$ cat src/rtl/pio_in_debounce.sv
// Two-flop synchroniser plus per-bit debounce in front of the PIO input port.
// Optional glitch statistics are built when DEBOUNCE_GLITCH_CNT_EN is defined.
module pio_in_debounce #(
    parameter int               WIDTH          = 32,
    parameter int               TICK_DIV       = 50,
    parameter int               DEBOUNCE_TICKS = 1000,
    parameter int               CNT_W          = 16,
    parameter logic [WIDTH-1:0] RESET_VAL      = {WIDTH{1'b0}}
) (
    input  logic             clk,
    input  logic             reset_n,
    input  logic [WIDTH-1:0] raw_in,
    input  logic             en,
    output logic [WIDTH-1:0] db_out,
    output logic [WIDTH-1:0] changed
`ifdef DEBOUNCE_GLITCH_CNT_EN
    ,
    output logic [15:0]      glitch_cnt,
    input  logic             glitch_clr
`endif
);

    localparam int               PW         = (TICK_DIV > 1) ? $clog2(TICK_DIV) : 1;
    localparam logic [PW-1:0]    PRESC_LAST = PW'(TICK_DIV - 1);
    localparam logic [PW-1:0]    PRESC_ONE  = PW'(1);
    localparam logic [PW-1:0]    PRESC_ZERO = PW'(0);
    localparam logic [CNT_W-1:0] CNT_LAST   = CNT_W'(DEBOUNCE_TICKS - 1);
    localparam logic [CNT_W-1:0] CNT_ONE    = CNT_W'(1);
    localparam logic [CNT_W-1:0] CNT_ZERO   = CNT_W'(0);

    logic [WIDTH-1:0] s1_q;
    logic [WIDTH-1:0] s2_q;
    logic [PW-1:0]    presc_q;
    logic [PW-1:0]    presc_d;
    logic [CNT_W-1:0] cnt_q [WIDTH];
    logic [CNT_W-1:0] cnt_d [WIDTH];
    logic [WIDTH-1:0] db_q;
    logic [WIDTH-1:0] db_d;
    logic [WIDTH-1:0] chg_q;
    logic [WIDTH-1:0] chg_d;
    logic             tick_s;
    logic             glitch_any_s;

    // Shared sample-tick prescaler, parked at zero while disabled
    always_comb begin
        tick_s  = en && (presc_q == PRESC_LAST);
        presc_d = presc_q;
        if (!en) begin
            presc_d = PRESC_ZERO;
        end else if (tick_s) begin
            presc_d = PRESC_ZERO;
        end else begin
            presc_d = presc_q + PRESC_ONE;
        end
    end

    // Per-bit qualification: a level is accepted only after DEBOUNCE_TICKS
    // consecutive mismatching ticks; any return to the old level restarts it
    always_comb begin
        db_d         = db_q;
        chg_d        = {WIDTH{1'b0}};
        glitch_any_s = 1'b0;
        for (int i = 0; i < WIDTH; i++) begin
            cnt_d[i] = cnt_q[i];
            if (!en) begin
                cnt_d[i] = CNT_ZERO;
            end else if (s2_q[i] == db_q[i]) begin
                cnt_d[i] = CNT_ZERO;
                if (cnt_q[i] != CNT_ZERO) begin
                    glitch_any_s = 1'b1;
                end else begin
                    glitch_any_s = glitch_any_s;
                end
            end else if (tick_s && (cnt_q[i] == CNT_LAST)) begin
                db_d[i]  = s2_q[i];
                cnt_d[i] = CNT_ZERO;
                chg_d[i] = 1'b1;
            end else if (tick_s) begin
                cnt_d[i] = cnt_q[i] + CNT_ONE;
            end else begin
                cnt_d[i] = cnt_q[i];
            end
        end
    end

    // State registers: synchroniser, prescaler, counters, outputs
    always_ff @(posedge clk or negedge reset_n) begin
        if (!reset_n) begin
            s1_q    <= RESET_VAL;
            s2_q    <= RESET_VAL;
            presc_q <= PRESC_ZERO;
            db_q    <= RESET_VAL;
            chg_q   <= {WIDTH{1'b0}};
            for (int i = 0; i < WIDTH; i++) begin
                cnt_q[i] <= CNT_ZERO;
            end
        end else begin
            s1_q    <= raw_in;
            s2_q    <= s1_q;
            presc_q <= presc_d;
            db_q    <= db_d;
            chg_q   <= chg_d;
            for (int i = 0; i < WIDTH; i++) begin
                cnt_q[i] <= cnt_d[i];
            end
        end
    end

    assign db_out  = db_q;
    assign changed = chg_q;

`ifdef DEBOUNCE_GLITCH_CNT_EN
    logic [15:0] glitch_q;
    logic [15:0] glitch_d;

    // Saturating count of cycles that rejected at least one partial qualification
    always_comb begin
        glitch_d = glitch_q;
        if (glitch_clr) begin
            glitch_d = 16'h0000;
        end else if (glitch_any_s && (glitch_q != 16'hFFFF)) begin
            glitch_d = glitch_q + 16'h0001;
        end else begin
            glitch_d = glitch_q;
        end
    end

    // Glitch counter register
    always_ff @(posedge clk or negedge reset_n) begin
        if (!reset_n) begin
            glitch_q <= 16'h0000;
        end else begin
            glitch_q <= glitch_d;
        end
    end

    assign glitch_cnt = glitch_q;
`else
    logic unused_glitch_s;
    assign unused_glitch_s = glitch_any_s;
`endif

endmodule

$ cat config.mk
export PLATFORM = ihp-sg13g2
export DESIGN_NAME = pio_in_debounce
export DESIGN_NICKNAME = d
export VERILOG_FILES = /design/src/rtl/pio_in_debounce.sv
export SDC_FILE = /design/constraint.sdc
export NUM_CORES = 1
export LEC_CHECK = 0
export BUFFER_PORTS_ARGS = -buffer_cell sg13g2_buf_2
export CAP_MARGIN = 25
export CELL_PAD_IN_SITES_DETAIL_PLACEMENT = 1
export CELL_PAD_IN_SITES_GLOBAL_PLACEMENT = 1
export CORE_MARGIN = 20
export CORE_UTILIZATION = 25
export CTS_BUF_LIST = sg13g2_buf_4
export DETAILED_ROUTE_END_ITERATION = 12
export PLACE_DENSITY = 0.43
export SYNTH_ARGS = -nofsm -noshare
export SYNTH_HDL_FRONTEND = slang
export SYNTH_SLANG_ARGS = --single-unit
$ cat constraint.sdc
create_clock -name clk -period 1.4 [get_ports clk]
set_input_delay 0.28 -clock clk [delete_from_list [all_inputs] [get_ports clk]]
set_output_delay 0.28 -clock clk [all_outputs]
set_load 0.05 [all_outputs]
==> qor.yml <==
detailed_routing:
  metal2Wirelength_um: 58990
  wl_metal3_um: 51160
  drtPass1Iterations: 6
  ant_nets: 0
  via_count: 24340
  via_per_inst: 5.999
  drc: 0
  first_iter_violations: 760
  avgRoutedWirePerCell_um: 27.30
  dr_wl_metal4_um: 559
  wirelength_um: 110700
worst_setup_path:
  cp-end-kind: "flip-flop"
  critPathMaxFanout: 6
  r2r-start: "presc_q[3]"
  r2r_setup_slack_ns: -0.03
  crit_path_end: "cnt_q[299]"
  cpMaxStageDelayCell: "nor4_2"
  path_class: "flip-flop to flip-flop"
  required_ns: 1.92
  cp_num_buf_inv: 5
  cp.depth: 10
  worstPathCellList: "nand2b_2 > nor4_2 > buf_8 > buf_1 > buf_8 > buf_8 > buf_2 > nand3_1 > xor2_1 > nor2_1"
  reg2reg_to: "cnt_q[299]"
  cp-start-kind: "flip-flop"
  critPathMaxStageDelay_ns: 0.19
  ff2ff_path_depth: 10
  startpoint: "presc_q[3]"
  crit_arrival_ns: 1.95
  cpLargestDelayFamily: "simple AND/OR/NAND/NOR gates"
  path_common_cell: "buf_8"
floorplan:
  initial_core_util: 0.2515
  die_x_um: 534.2
  rows: 130
  core_area_um2: 242700
  well_tap_count: 0
  die_area_um2: 285300
  die_h_um: 534.2
  ios: 99
sta:
  fin_crit_sh: 1.024
  finalSetupViolCount: 7
  period_needed_ns: 1.433
  hold_viol: 0
  worst_pin_slew_ns: 0.3422
  maxSlewViolCount: 0
  skew_ns: 0.03414
  tns_ns: -0.08436
  fmax_mhz: 697.9
  rsz0062_at_grt: "yes"
  worst_slack_ns: -0.03290
  drv_fanout: 1
  slew_headroom: 0.8635
place:
  place_congestion: 0.4691
  hpwl_um: 78420
  dp_slack_ns: -0.2832
  placed_area_um2: 62520
  io_buffers: 98
cts:
  cts_tree: "built"
  cts_buffers: 181
  cts_max_level: 5
  root_buffer: "buf_4"
  cts.path.max_buffers: 4
  clk_pin_slew_ns: 0.04
  clk_latency_ns: 0.66
  cts_sinks: 646
outcome:
  outcome: "finished, violations left"
  violations: "fanout limit, setup timing"
synth:
  syn_area_um2: 61050
  yosys.cell_types.count: 37
  synth_seq_cells: 646
  yosys-top-cells-area: "dfrbpq_1 52%, nor2_1 5.5%, xor2_1 5.2%, xnor2_1 4.8%, buf_1 3.2%"
  yosys.area.top_type_share: 0.5184
  syn_avg_cell_area_um2: 17.24
  yosys.area.top_type: "dfrbpq_1"
  synthTopCellsByCount: "646 x dfrbpq_1, 462 x nor2_1, 272 x buf_1"
  netlist_instances: 3541
  ys.flop_type: "dfrbpq_1"
  yosysWarnings: 1
  yosysMostFrequentCell: "dfrbpq_1"
  seq_area_frac_synth: 0.5184
  syn_nets: 3576
global_route:
  antenna_found_initial: 2
  track_usage: 0.04978
  grt_pass1_wl_um: 176300
  overflow: 0
  grt_max_degree: 17
  first_global_vias: 27070
worst_hold_path:
  hp-class: "flip-flop to flip-flop"
run:
  maxCapViolCount: 0
pwr:
  ir_drop_uv: 9903
  power_mw: 36.08
  powerDensity_nw_per_um2: 507.9
  p_leak_nw: 10820
layout:
  area_delta_synth_final_pct: 16.35
  final_area_um2: 71030
  utilization: 0.2927
  fin_nets: 4032
  drive_gt1_frac: 0.2038
  antennaDiodeCount: 0
report_power, final:
group / total, mW / internal, mW / switching [mW]
logic: 0.931 / 0.381 / 0.550
registers: 24.9 / 24.9 / 0.0282
clock network: 10.2 / 5.02 / 5.17
total: 36.1 / 30.3 / 5.75
flip-flops by register name, indices dropped and copies added (netlist names):
register,cells
cnt_q,512
changed,32
db_out,32
s1_q,32
s2_q,32
presc_q,6
metrics by stage:
step | hold WS [ns] | std cells
floorplan | 0.1836 | 3541
global placement | 0.1843 | 3656
detailed placement | 0.1848 | 3657
CTS | 0.1011 | 3980
global route | 0.1239 | 4057
finish | 0.1926 | 4057
final cells by class:
| type | instances | area (um2) |
|---|---|---|
| clock inverter | 58 | 364.7 |
| fill | 17010 | 171700 |
| multi-input combinational | 2313 | 25090 |
| timing repair buffer | 763 | 10670 |
| inverter | 92 | 502.6 |
| sequential | 646 | 31710 |
| clock buffer | 185 | 2685 |
layout by cell type (no fill, tap or decap), drive strengths merged:
| cell type | count |
|---|---|
| nand4 | 142 |
| a22oi | 3 |
| inv | 150 |
| nand3b | 15 |
| xnor2 | 200 |
| nor2 | 465 |
| xor2 | 219 |
| nand3 | 194 |
| and3 | 48 |
| dfrbpq | 646 |
| dlygate4sd3 | 66 |
| and4 | 44 |
| or3 | 69 |
| o21ai | 130 |
| buf | 882 |
| or2 | 27 |
| nor3 | 87 |
| a21oi | 123 |
| a221oi | 2 |
| nor2b | 18 |
| nand2 | 217 |
| and2 | 76 |
| mux2 | 37 |
| a21o | 10 |
| or4 | 13 |
| nor4 | 153 |
| nand2b | 21 |
repair_timing:
action                                 CTS  global route
pin swaps                               53           198
setup buffers                           16            79
hold buffers                            66             0
gates resized for setup                178           292
endpoints found under the hold margin   52             0
setup endpoints to repair              254           523
worst min path at each step:
stage / from / endpoint / slack (ns) / cells after the start
2_1_floorplan: s1_q[0] / s2_q[0] / 0.18 / 0
3_3_place_gp: s1_q[16] / s2_q[16] / 0.18 / 0
3_5_place_dp: s1_q[15] / s2_q[15] / 0.18 / 0
4_1_cts: en / cnt_q[419] / 0.10 / 7
5_1_grt: en / cnt_q[473] / 0.12 / 8
6_report: s1_q[13] / s2_q[13] / 0.19 / 0
logic make-up after synthesis:
group                     after synthesis  share of synthesized area
muxes                                  37                    0.01100
DFF                                   646                     0.5184
xor gates and xnor gates              419                    0.09962
buffers and inverters                 582                    0.08435
and+or+nand+nor                      1589                     0.2459
AOI/OAI and AO/OA                     268                    0.04077
per-layer routing:
layer,global-route usage,share of wire
Metal2,0.1156,0.53
Metal3,0.08597,0.46
Metal4,0.00005746,0.0050
Metal5,0,0.00023
No activity file was read; power rests on OpenSTA's default activity.
